--- config.mk ---
export PLATFORM = ihp-sg13g2
export DESIGN_NAME = stream_arb2
export DESIGN_NICKNAME = d
export VERILOG_FILES = /design/src/rtl/stream_arb2.sv
export SDC_FILE = /design/constraint.sdc
export NUM_CORES = 1
export LEC_CHECK = 0
export ABC_AREA = 0
export BUFFER_PORTS_ARGS = -buffer_cell sg13g2_buf_1
export CAP_MARGIN = 20
export CORE_AREA = 22 22 85 88
export DETAILED_ROUTE_END_ITERATION = 8
export DIE_AREA = 0 0 107 110
export GPL_TIMING_DRIVEN = 0
export PLACE_DENSITY_LB_ADDON = 0.25
export SETUP_SLACK_MARGIN = 0.15
export SLEW_MARGIN = 10
export SYNTH_ARGS = -nofsm -noshare
export SYNTH_HDL_FRONTEND = slang
export SYNTH_SLANG_ARGS = --single-unit
--- constraint.sdc ---
create_clock -name clk -period 1.1 [get_ports clk]
set_input_delay 0.22 -clock clk [delete_from_list [all_inputs] [get_ports clk]]
set_output_delay 0.22 -clock clk [all_outputs]
set_load 0.005 [all_outputs]
--- src/rtl/stream_arb2.sv ---
// Two-input round-robin AXI-stream merge with a registered output stage.
// Define STREAM_ARB_PKT_LOCK_EN to hold the grant from first beat to last beat.
module stream_arb2 #(
  parameter int DATA_WD = 4
) (
  input  logic               clk,
  input  logic               rst_n,
  input  logic               b_valid,
  input  logic [DATA_WD-1:0] b_data,
  input  logic               b_last,
  output logic               b_ready,
  input  logic               c_valid,
  input  logic [DATA_WD-1:0] c_data,
  input  logic               c_last,
  output logic               c_ready,
  output logic               a_valid,
  output logic [DATA_WD-1:0] a_data,
  output logic               a_last,
  output logic               a_src,
  input  logic               a_ready
);

  logic               a_valid_q, a_valid_d;
  logic [DATA_WD-1:0] a_data_q, a_data_d;
  logic               a_last_q, a_last_d;
  logic               a_src_q, a_src_d;
  logic               last_gnt_q, last_gnt_d;
  logic               ld, gnt_b, gnt_c;

  assign ld = !a_valid_q || a_ready;

`ifdef STREAM_ARB_PKT_LOCK_EN
  typedef enum logic [1:0] {ARB, HOLD_B, HOLD_C} state_e;
  state_e state_q, state_d;

  always_ff @(posedge clk or negedge rst_n) begin
    if (!rst_n) state_q <= ARB;
    else        state_q <= state_d;
  end

  always_comb begin
    state_d = state_q;
    if (b_ready)      state_d = b_last ? ARB : HOLD_B;
    else if (c_ready) state_d = c_last ? ARB : HOLD_C;
  end
`endif

  // last_gnt_q = 1 means c won last, so b wins the next tie
  always_comb begin
    gnt_b = b_valid && (!c_valid || last_gnt_q);
    gnt_c = c_valid && (!b_valid || !last_gnt_q);
`ifdef STREAM_ARB_PKT_LOCK_EN
    case (state_q)
      HOLD_B: begin
        gnt_b = b_valid;
        gnt_c = 1'b0;
      end
      HOLD_C: begin
        gnt_b = 1'b0;
        gnt_c = c_valid;
      end
      default: ;
    endcase
`endif
  end

  // Readies are masked during reset so nothing is taken while the output is held clear
  assign b_ready = rst_n && ld && gnt_b;
  assign c_ready = rst_n && ld && gnt_c;

  always_comb begin
    a_valid_d  = a_valid_q;
    a_data_d   = a_data_q;
    a_last_d   = a_last_q;
    a_src_d    = a_src_q;
    last_gnt_d = last_gnt_q;
    if (b_ready) begin
      a_valid_d  = 1'b1;
      a_data_d   = b_data;
      a_last_d   = b_last;
      a_src_d    = 1'b0;
      last_gnt_d = 1'b0;
    end else if (c_ready) begin
      a_valid_d  = 1'b1;
      a_data_d   = c_data;
      a_last_d   = c_last;
      a_src_d    = 1'b1;
      last_gnt_d = 1'b1;
    end else if (ld) begin
      a_valid_d  = 1'b0;
    end
  end

  always_ff @(posedge clk or negedge rst_n) begin
    if (!rst_n) begin
      a_valid_q  <= 1'b0;
      a_data_q   <= '0;
      a_last_q   <= 1'b0;
      a_src_q    <= 1'b0;
      last_gnt_q <= 1'b1;
    end else begin
      a_valid_q  <= a_valid_d;
      a_data_q   <= a_data_d;
      a_last_q   <= a_last_d;
      a_src_q    <= a_src_d;
      last_gnt_q <= last_gnt_d;
    end
  end

  assign a_valid = a_valid_q;
  assign a_data  = a_data_q;
  assign a_last  = a_last_q;
  assign a_src   = a_src_q;

endmodule

==> results of run 1 <==
## stage by stage
step / utilization, % / setup WS (ns) / TNS [ns] / std cells
floorplan: - / 0.2377 / 0 / 35
global placement: 22.00 / -0.02880 / -0.1211 / 58
detailed placement: 22.18 / -0.1184 / -0.7437 / 59
CTS: 24.47 / 0.1421 / 0 / 66
global route: 25.73 / 0.1350 / 0 / 67
finish: 25.73 / 0.1757 / 0 / 67
## repair_timing
item                                    in CTS  in global routing
pin swaps                                    2                  2
endpoints found under the hold margin        0                  0
resized for setup                            8                  8
setup buffers                                4                  1
endpoints found under the setup margin       7                  7
## worst max-delay path, cell delays in order (launching register included)
cell      delay [ns]
dfrbpq_2        0.19
nand2_1         0.04
nand4_1         0.12
buf_4           0.11
inv_4           0.03
buf_8           0.06
## layout make-up
class / count / area, µm² / share of cell area, %
Buffer: 2 / 29.03 / 2.792
Clock buffer: 3 / 27.22 / 2.618
Inverter: 3 / 21.77 / 2.094
Multi-Input combinational cell: 22 / 295.7 / 28.45
Sequential cell: 8 / 395.5 / 38.05
Timing Repair Buffer: 29 / 270.3 / 26.00
## worst paths after layout
check                           depth (start not counted)  slack, ns       start         end
worst min-delay path                                    1       0.26       rst_n     a_valid
worst min register to register                          2       0.29       a_src       a_src
max in group asynchronous                               3       0.62       rst_n   a_data[1]
worst max-delay path                                    5       0.18  last_gnt_q     b_ready
worst max register to register                          6       0.20  last_gnt_q   a_data[3]
min in group clk                                        3       0.28     b_valid  last_gnt_q
## metal layers
metal,global-route usage (%),up-vias
Metal5,0,-
Metal4,0,0
Metal3,2.803,2
Metal2,6.944,137
Metal1,-,189
## kinds of logic after synthesis
kind of cell	after synthesis	synth area share, %
muxes	10	25.13
DFF	8	54.27
and+or+nand+nor	8	10.05
buffers and inverters	5	5.528
AOI/OAI and AO/OA	4	5.025
## flip-flops by register name, summed over array words and instances, names as in the netlist
name and count:
last_gnt_q 1, a_valid 1, a_last 1, a_src 1, a_data 4
## synth_stat cells
master and n:
nand2b_2 1, dfrbpq_1 8, buf_4 1, mux2_1 10
a21oi_1 2, buf_2 1, nand3_1 1, o21ai_1 2
and2_1 1, nand2_1 4, inv_1 3, nand4_1 1
## where the power goes
part	internal (mW)	switching, mW
registers	0.468	0.0173
logic	0.0918	0.0630
clock network	0.0539	0.0609
total	0.613	0.141
==> reports/summary.log, run 1 <==
INFO  cells_and_area drive_above_1_share=23.88%
INFO  die            floorplan.rows=17
INFO  die            initial_utilization=17.87%
INFO  logic_synthesis post-synth-top-area-cell=dfrbpq_1
INFO  clock_network  worstSkewPairLatency=0.15ns
INFO  clock_network  cts-hold-fix-buffers=0
INFO  power          power.density_cell_area=726.0nW/µm²
INFO  logic_synthesis synth_area=722.1µm²
INFO  logic_synthesis yosys-top-cells-area=dfrbpq_1 54%, mux2_1 25%, nand2_1 4.0%, a21oi_1 2.5%, o21ai_1 2.5%
INFO  flow_run       timing.max_cap.violations=0
INFO  sta            transition_time_at_the_pin_with_the_least_slew_margin=0.1078ns
INFO  route          routed-via-count=328
INFO  clock_network  cts_num_sinks=8
INFO  logic_synthesis synth_cells=35
INFO  cells_and_area mostFrequentLayoutCells=23 x buf_1, 10 x mux2_1, 6 x dfrbpq_1, 5 x buf_2, 4 x nand2_1
INFO  sta            final-hold-violation-count=0
INFO  placed_design  place_congestion=0.4935
INFO  logic_synthesis ys_ff_latch=8
INFO  clock_network  htreeDepth=1
INFO  cells_and_area most_frequent_standard_cell_in_the_layout_excluding_fill_and_tap_cells=buf_1
INFO  sta            finClkSkew=0.006972ns
INFO  route          dr.first_iter.drc_count=43
INFO  critical_path  critPathCaptureType=output pin
INFO  route          routed-wl-metal3=659µm
INFO  die            chipWidth=107µm
INFO  critical_path  critical_path_maximum_fanout=2
INFO  die            core_region_area=4041µm²
INFO  global_routing globalRouteTotalUtil=2.318%
INFO  route          routed_metal4_length=7µm
INFO  logic_synthesis post_synth.cell_area_avg=20.63µm²
INFO  placed_design  dp_hpwl=1415µm
INFO  sta            rsz0062_at_grt=true
INFO  die            dieArea=11770µm²
INFO  sta            max-slew-margin-rel=95.70%
INFO  route          highest_layer=Metal4
INFO  die            top_level_port_count=24
INFO  cells_and_area finalInstanceArea=1040µm²
INFO  clock_network  root_buffer=buf_2
INFO  logic_synthesis yosysUniqueCellTypes=12
INFO  cells_and_area finalNetCount=84
INFO  logic_synthesis syn-num-nets=50
INFO  critical_path  worst_ep_required_time=0.88ns
INFO  logic_synthesis ys.warnings.count=1
INFO  route          drt_pass_1_iters=4
INFO  sta            drv_slew=0
INFO  global_routing grt.overflow.total=0
INFO  sta            final.period_utilization=84.03%
INFO  cells_and_area filler_cell_count_in_the_final_layout=297
INFO  sta            holdWs=0.2602ns
INFO  critical_path  setup.worst_path.start_class=flop
INFO  cells_and_area areaGrowthSynthToFinish=43.97%
INFO  sta            setup-violations-final=0
INFO  logic_synthesis synth_sequential_area_ratio=54.27%
INFO  route          finalWirelength=1765µm
INFO  power          ir_worst_vdd=2928µV
INFO  clock_network  cts_tree=built
INFO  placed_design  place.port_buffers=23
INFO  outcome        outcome=finished clean
INFO  sta            achievable-frequency=1082MHz
INFO  worst_hold_path timing.hold.worst.class=in2async
INFO  placed_design  post_dp_cell_area=896.3µm²
INFO  route          drc_errors=0
INFO  critical_path  critPathKind=reg2out
INFO  global_routing antenna_found_initial=0
INFO  sta            final_period_minus_worst_setup_slack=0.9243ns
INFO  sta            fanout_violations=0
INFO  critical_path  worst_ep_arrival_time=0.70ns
INFO  route          average_detailed_routed_wire_length_per_instance=26.34µm
INFO  clock_network  tritoncts.num_buffers=3
INFO  global_routing grt_max_degree=7
INFO  power          static-leakage-power=190.0nW
INFO  clock_network  clockBufferDepth=2
INFO  global_routing first_global_vias=370
INFO  die            well_tap_count=0
INFO  route          route.layer.metal2.wl=1098µm
INFO  cells_and_area antennaDiodeCount=0
INFO  clock_network  clkSlewWorstSetupHoldPaths=0.05ns
INFO  route          drt-vias-per-instance=4.896
INFO  power          fin_total_pwr=0.7548mW
INFO  route          postRouteAntennaNets=0
INFO  die            fp.dieH=110µm
INFO  global_routing grt_pass1_wl=2700µm
INFO  logic_synthesis yosysTopAreaCellShare=54.27%
Power figures use the tool's default switching activity.
==> run 2: changes to the inputs <==
clock period = 0.9 ns   (was 1.1 ns; I/O delays follow)
==> run 2 against run 1 <==
The run now ends with setup timing unresolved; largest cell class unchanged; via count is 7.6% higher; cell area is 3.1% higher; setup slack worse by 0.19 ns; critical path type is now reg2reg; highest routed layer unchanged; die area stayed put.
==> reports/summary.log, run 2 (synthesis gave the netlist of run 1 again) <==
INFO  outcome        outcome=complete, but fails checks
INFO  outcome        failed_checks=setup timing
INFO  placed_design  place.port_buffers=23 [unchanged]
INFO  cells_and_area mostFrequentLayoutCells=29 x buf_1, 10 x mux2_1, 6 x dfrbpq_1, 6 x buf_2, 4 x nand2_1
INFO  critical_path  critPathCaptureType=flop
INFO  cells_and_area max_ffs_per_register=4 [unchanged]
INFO  power          internal-power=0.7530mW [+23%]
INFO  sta            achievable-frequency=1088MHz
INFO  die            floorplan.rows=17 [unchanged]
INFO  power          seqPwrFrac=64.5% [+0.2 points]
INFO  critical_path  critical_path_maximum_fanout=5 [+3]
INFO  critical_path  setup.worst_path.start_class=flop
INFO  cells_and_area most_frequent_standard_cell_in_the_layout_excluding_fill_and_tap_cells=buf_1
INFO  power          static-leakage-power=190.0nW [about the same]
INFO  power          power.density_cell_area=864.4nW/µm² [+19%]
INFO  global_routing first_global_vias=394 [+6.5%]
INFO  placed_design  dp_hpwl=1440µm [+1.8%]
INFO  route          postRouteAntennaNets=0 [unchanged]
INFO  die            initial_utilization=17.87% [unchanged]
INFO  sta            final.setup.tns=-0.09858ns [-0.09858 ns]
INFO  sta            max-slew-margin-rel=95.87% [+0.17 points]
INFO  route          dr.first_iter.drc_count=16 [-63%]
INFO  sta            final-hold-violation-count=0 [unchanged]
INFO  clock_network  cts_num_sinks=8 [unchanged]
INFO  route          average_detailed_routed_wire_length_per_instance=25.30µm [-4.0%]
INFO  route          drt-vias-per-instance=4.836 [-1.2%]
INFO  sta            finClkSkew=0.001047ns [-0.005925 ns]
INFO  die            core_region_area=4041µm² [unchanged]
INFO  global_routing grt_max_degree=9 [+2]
INFO  die            top_level_port_count=24 [unchanged]
INFO  sta            rsz0062_at_grt=true
INFO  global_routing grt_pass1_wl=2779µm [+2.9%]
INFO  route          drc_errors=0 [unchanged]
INFO  sta            fanout_violations=0 [unchanged]
INFO  sta            final.setup.worst_slack=-0.01927ns [-0.1949 ns]
INFO  clock_network  clkSlewWorstSetupHoldPaths=0.05ns [about the same]
INFO  sta            transition_time_at_the_pin_with_the_least_slew_margin=0.1037ns [-0.004174 ns]
INFO  cells_and_area drive_above_1_share=20.55% [-3.3 points]
INFO  sta            drv_slew=0 [unchanged]
INFO  global_routing antenna_found_initial=0 [unchanged]
INFO  sta            setup-violations-final=7 [+7]
INFO  die            well_tap_count=0 [unchanged]
INFO  clock_network  root_buffer=buf_2
INFO  global_routing globalRouteTotalUtil=2.381% [+0.063 points]
INFO  critical_path  critPathKind=reg2reg
INFO  route          routed-via-count=353 [+7.6%]
INFO  die            dieArea=11770µm² [unchanged]
INFO  clock_network  clockBufferDepth=2 [unchanged]
INFO  die            chipWidth=107µm [unchanged]
INFO  route          finalWirelength=1847µm [+4.6%]
INFO  clock_network  tritoncts.num_buffers=3 [unchanged]
INFO  clock_network  cts-hold-fix-buffers=0 [unchanged]
INFO  worst_hold_path timing.hold.worst.class=in2async
INFO  placed_design  place_ws=-0.2748ns [-0.1564 ns]
INFO  cells_and_area final_core_util=26.54% [+0.81 points]
INFO  die            fp.dieH=110µm [unchanged]
INFO  clock_network  worstSkewPairLatency=0.15ns [about the same]
INFO  placed_design  placed_cells=59 [unchanged]
INFO  global_routing grt.overflow.total=0 [unchanged]
INFO  critical_path  worst_ep_arrival_time=0.96ns [+0.26 ns]
INFO  power          power.combinational.fraction=20.4% [about the same]
INFO  critical_path  worst_ep_required_time=0.94ns [+0.06 ns]
INFO  clock_network  htreeDepth=1 [unchanged]
INFO  sta            final.period_utilization=102.1%
INFO  cells_and_area filler_cell_count_in_the_final_layout=288 [-3.0%]
INFO  flow_run       timing.max_cap.violations=0 [unchanged]
INFO  sta            final_period_minus_worst_setup_slack=0.9193ns
INFO  route          drt_pass_1_iters=4 [unchanged]
INFO  power          net-switching-power=0.1737mW [+23%]
INFO  cells_and_area finish.cell_count_without_fillers=73 [+9.0%]
INFO  cells_and_area areaGrowthSynthToFinish=48.49%
INFO  power          clkPwrFrac=15.0% [-0.2 points]
INFO  cells_and_area finalNetCount=90 [+7.1%]
INFO  power          switching_share=18.74% [+0.040 points]
INFO  clock_network  cts_tree=built
INFO  power          ir_worst_vdd=3938µV [+34%]
INFO  cells_and_area antennaDiodeCount=0 [unchanged]
INFO  placed_design  place_congestion=0.4765 [-3.4%]
run 2: critical path: stages, from the launching register on:
cell and delay [ns]:
dfrbpq_2 0.19, nand2b_2 0.05, nand4_1 0.13, buf_4 0.12
buf_8 0.08, mux2_1 0.12, mux2_1 0.11
run 2: timing repair:
item,4_1_cts,5_1_grt
setup endpoints to repair,10,8
setup buffers,11,0
pin swaps,2,0
gates resized for setup,12,2
run 2: final timing paths:
path                          from    endpoint  slack [ns]  cells past startpoint
max                        a_valid   a_data[2]       -0.02                      6
min                          rst_n     a_valid        0.23                      1
max reg2reg                a_valid   a_data[2]       -0.02                      6
min reg2reg                  a_src       a_src        0.29                      2
max in group asynchronous    rst_n       a_src        0.55                      2
min in group clk           b_valid  last_gnt_q        0.23                      3
run 2: cell type report:
cell class	count	area, µm²	share of cell area [%]
buffer	2	29.03	2.707
sequential	8	395.5	36.89
timing repair buffer	35	308.4	28.76
clock buffer	3	27.22	2.538
multi-input combinational	22	290.3	27.07
inverter	3	21.77	2.030
run 2: power by group through the flow:
stage / clock, mW / combinational (mW) / sequential [mW]
floorplan: 0 / 0.0803 / 0.598
global placement: 0 / 0.155 / 0.598
detailed placement: 0 / 0.160 / 0.597
CTS: 0.143 / 0.194 / 0.597
global route: 0.157 / 0.215 / 0.604
finish: 0.139 / 0.189 / 0.598
run 2: stage by stage:
step                hold slack, ns  total power [mW]  area, µm²
floorplan                   0.2735            0.6778      722.1
global placement            0.2793            0.7528      889.1
detailed placement          0.2829            0.7575      896.3
CTS                         0.2303            0.9342       1069
global route                0.2261            0.9759       1072
finish                      0.2337            0.9269       1072
run 2: routing by layer:
layer,share of wire [%],global-route usage (%),wire length [µm],vias up
Metal5,0,0,0,-
Metal1,-,-,-,203
Metal3,46,3.535,847,2
Metal4,0.38,0,7,0
Metal2,54,6.291,992,148
==> run 3: changes to the inputs <==
CORE_AREA = 24 24 87 90   (was 22 22 85 88)
DIE_AREA = 0 0 111 114   (was 0 0 107 110)
HOLD_SLACK_MARGIN = 0.12   (was default)
RECOVER_POWER = 25   (was default)
==> run 3 against run 2 <==
Clock skew decreased by 0.00075 ns; hold slack better by 0.0020 ns; sequential share of layout area is 0.43 points lower; the flow now finishes without violations; core utilization increased by 2.0 points; die area grew 7.5%; final cell count grew 4.1%; combinational power rose by 10%.
==> reports/summary.log, run 3 (synthesis gave the netlist of run 1 again) <==
INFO  cells_and_area mostFrequentLayoutCells=32 x buf_1, 10 x mux2_1, 7 x buf_2, 6 x dfrbpq_1, 3 x nand2_1
INFO  critical_path  cell_chain_critical_path=nand2b_2 -> buf_1 -> nand3_1 -> a21oi_1 -> buf_2
INFO  route          drc_errors=0 [unchanged]
INFO  sta            finClkSkew=0.0002988ns [-0.0007485 ns]
INFO  route          postRouteAntennaNets=0 [unchanged]
INFO  critical_path  worst_ep_required_time=0.72ns [-0.22 ns]
INFO  sta            drv_slew=0 [unchanged]
INFO  critical_path  worst_path_dominant_cell_family=flip-flops
INFO  cells_and_area antennaDiodeCount=0 [unchanged]
INFO  global_routing grt.overflow.total=0 [unchanged]
INFO  global_routing grt_pass1_wl=3002µm [+8.0%]
INFO  outcome        outcome=finished clean
INFO  route          average_detailed_routed_wire_length_per_instance=26.51µm [+4.8%]
INFO  die            top_level_port_count=24 [unchanged]
INFO  placed_design  place.port_buffers=23 [unchanged]
INFO  clock_network  tritoncts.num_buffers=3 [unchanged]
INFO  cells_and_area drive_above_1_share=22.37% [+1.8 points]
INFO  critical_path  worst_ep_arrival_time=0.72ns [-0.24 ns]
INFO  clock_network  cts_num_sinks=8 [unchanged]
INFO  power          power.density_cell_area=865.9nW/µm² [+0.18%]
INFO  critical_path  critPathMaxStageDelay=0.19ns [about the same]
INFO  critical_path  critical_path.n_buffers_inverters=2 [unchanged]
INFO  cells_and_area finalInstanceArea=1085µm² [+1.2%]
INFO  die            initial_utilization=18.99% [+1.1 points]
INFO  clock_network  clockBufferDepth=2 [unchanged]
INFO  sta            transition_time_at_the_pin_with_the_least_slew_margin=0.1101ns [+0.006474 ns]
INFO  sta            final.period_utilization=99.78% [-2.4 points]
INFO  global_routing first_global_vias=420 [+6.6%]
INFO  sta            fanout_violations=0 [unchanged]
INFO  sta            max-slew-margin-rel=95.61% [-0.26 points]
INFO  cells_and_area finalNetCount=93 [+3.3%]
INFO  cells_and_area final_core_util=28.53% [+2.0 points]
INFO  clock_network  root_buffer=buf_2
INFO  die            core_region_area=3803µm² [-5.9%]
INFO  clock_network  htreeDepth=1 [unchanged]
INFO  sta            final-hold-violation-count=0 [unchanged]
INFO  critical_path  setup.worst_path.start_class=flop
INFO  die            fp.dieH=114µm [+3.6%]
INFO  global_routing globalRouteTotalUtil=2.293% [-0.089 points]
INFO  critical_path  critical_path_maximum_fanout=4 [-1]
INFO  die            chipWidth=111µm [+3.7%]
INFO  power          fin_total_pwr=0.9396mW [+1.4%]
INFO  power          ir_worst_vdd=4428µV [+12%]
INFO  global_routing antenna_found_initial=0 [unchanged]
INFO  placed_design  post_dp_cell_area=896.3µm² [unchanged]
INFO  global_routing grt_max_degree=9 [unchanged]
INFO  route          drt_pass_1_iters=4 [unchanged]
INFO  power          static-leakage-power=170.8nW [-10%]
INFO  route          finalWirelength=2015µm [+9.1%]
INFO  cells_and_area areaGrowthSynthToFinish=50.25%
INFO  cells_and_area max_ffs_per_register=4 [unchanged]
INFO  sta            achievable-frequency=1114MHz [+2.4%]
INFO  critical_path  critPathCaptureType=output pin
INFO  critical_path  critPathKind=reg2out
INFO  clock_network  clkSlewWorstSetupHoldPaths=0.05ns [about the same]
INFO  die            floorplan.rows=16 [-1]
INFO  clock_network  worstSkewPairLatency=0.15ns [about the same]
INFO  worst_hold_path timing.hold.worst.class=in2async
INFO  sta            final_period_minus_worst_setup_slack=0.8980ns [-0.02129 ns]
INFO  clock_network  cts_tree=built
INFO  placed_design  dp_hpwl=1525µm [+5.9%]
INFO  sta            rsz0062_at_grt=true
INFO  route          drt-vias-per-instance=5.079 [+5.0%]
INFO  cells_and_area most_frequent_standard_cell_in_the_layout_excluding_fill_and_tap_cells=buf_1
INFO  die            well_tap_count=0 [unchanged]
INFO  flow_run       timing.max_cap.violations=0 [unchanged]
INFO  route          dr.first_iter.drc_count=17 [+1]
INFO  sta            setup-violations-final=0 [-7]
INFO  die            dieArea=12650µm² [+7.5%]
INFO  critical_path  worst_path_max_delay_cell=dfrbpq_2
INFO  placed_design  place_congestion=0.5122 [+7.5%]
INFO  route          routed-via-count=386 [+9.3%]
[run 3: metrics by stage]
stage,std cells,setup TNS (ns),worst slack (ns),hold slack [ns]
after floorplan,35,0,0.08648,0.2735
after global placement,58,-1.147,-0.1798,0.2840
after detailed placement,59,-2.074,-0.2779,0.2825
after CTS,70,-0.01962,-0.007579,0.2380
after global routing,76,-0.5390,-0.07931,0.2366
final,76,0,0.002015,0.2357
[run 3: final timing paths]
check	end	cells after the start	startpoint	slack (ns)
worst max-delay path	c_ready	5	a_valid	0.002
worst min-delay path	last_gnt_q	1	rst_n	0.24
worst max register to register	a_data[1]	6	a_valid	0.002
worst min register to register	last_gnt_q	1	last_gnt_q	0.29
max in group asynchronous	a_src	2	rst_n	0.55
min in group clk	last_gnt_q	3	b_valid	0.24
[run 3: routing by layer]
metal / global-route usage, % / wire length [µm]
Metal3: 3.978 / 953
Metal2: 5.361 / 1044
Metal5: 0 / 0
Metal4: 0 / 17
[run 3: layout make-up]
class,count,area [µm²]
fillers,284,2718
flip-flops and latches,8,395.5
repair buffers,38,315.7
multi-input cells,22,299.4
plain buffers,2,29.03
clock buffers,3,27.22
inverters,3,18.14
[run 3: report_power, final]
| group | internal, mW | total, mW | switching (mW) |
|---|---|---|---|
| combinational | 0.123 | 0.208 | 0.0849 |
| clock | 0.0658 | 0.137 | 0.0706 |
| sequential | 0.572 | 0.595 | 0.0230 |
[run 3: repair_timing]
item / 4_1_cts / 5_1_grt
hold buffers: 0 / 0
pin swaps: 3 / 4
setup buffers: 8 / 6
gates resized for setup: 10 / 3
gates cloned: 0 / 0
endpoints found under the setup margin: 10 / 10
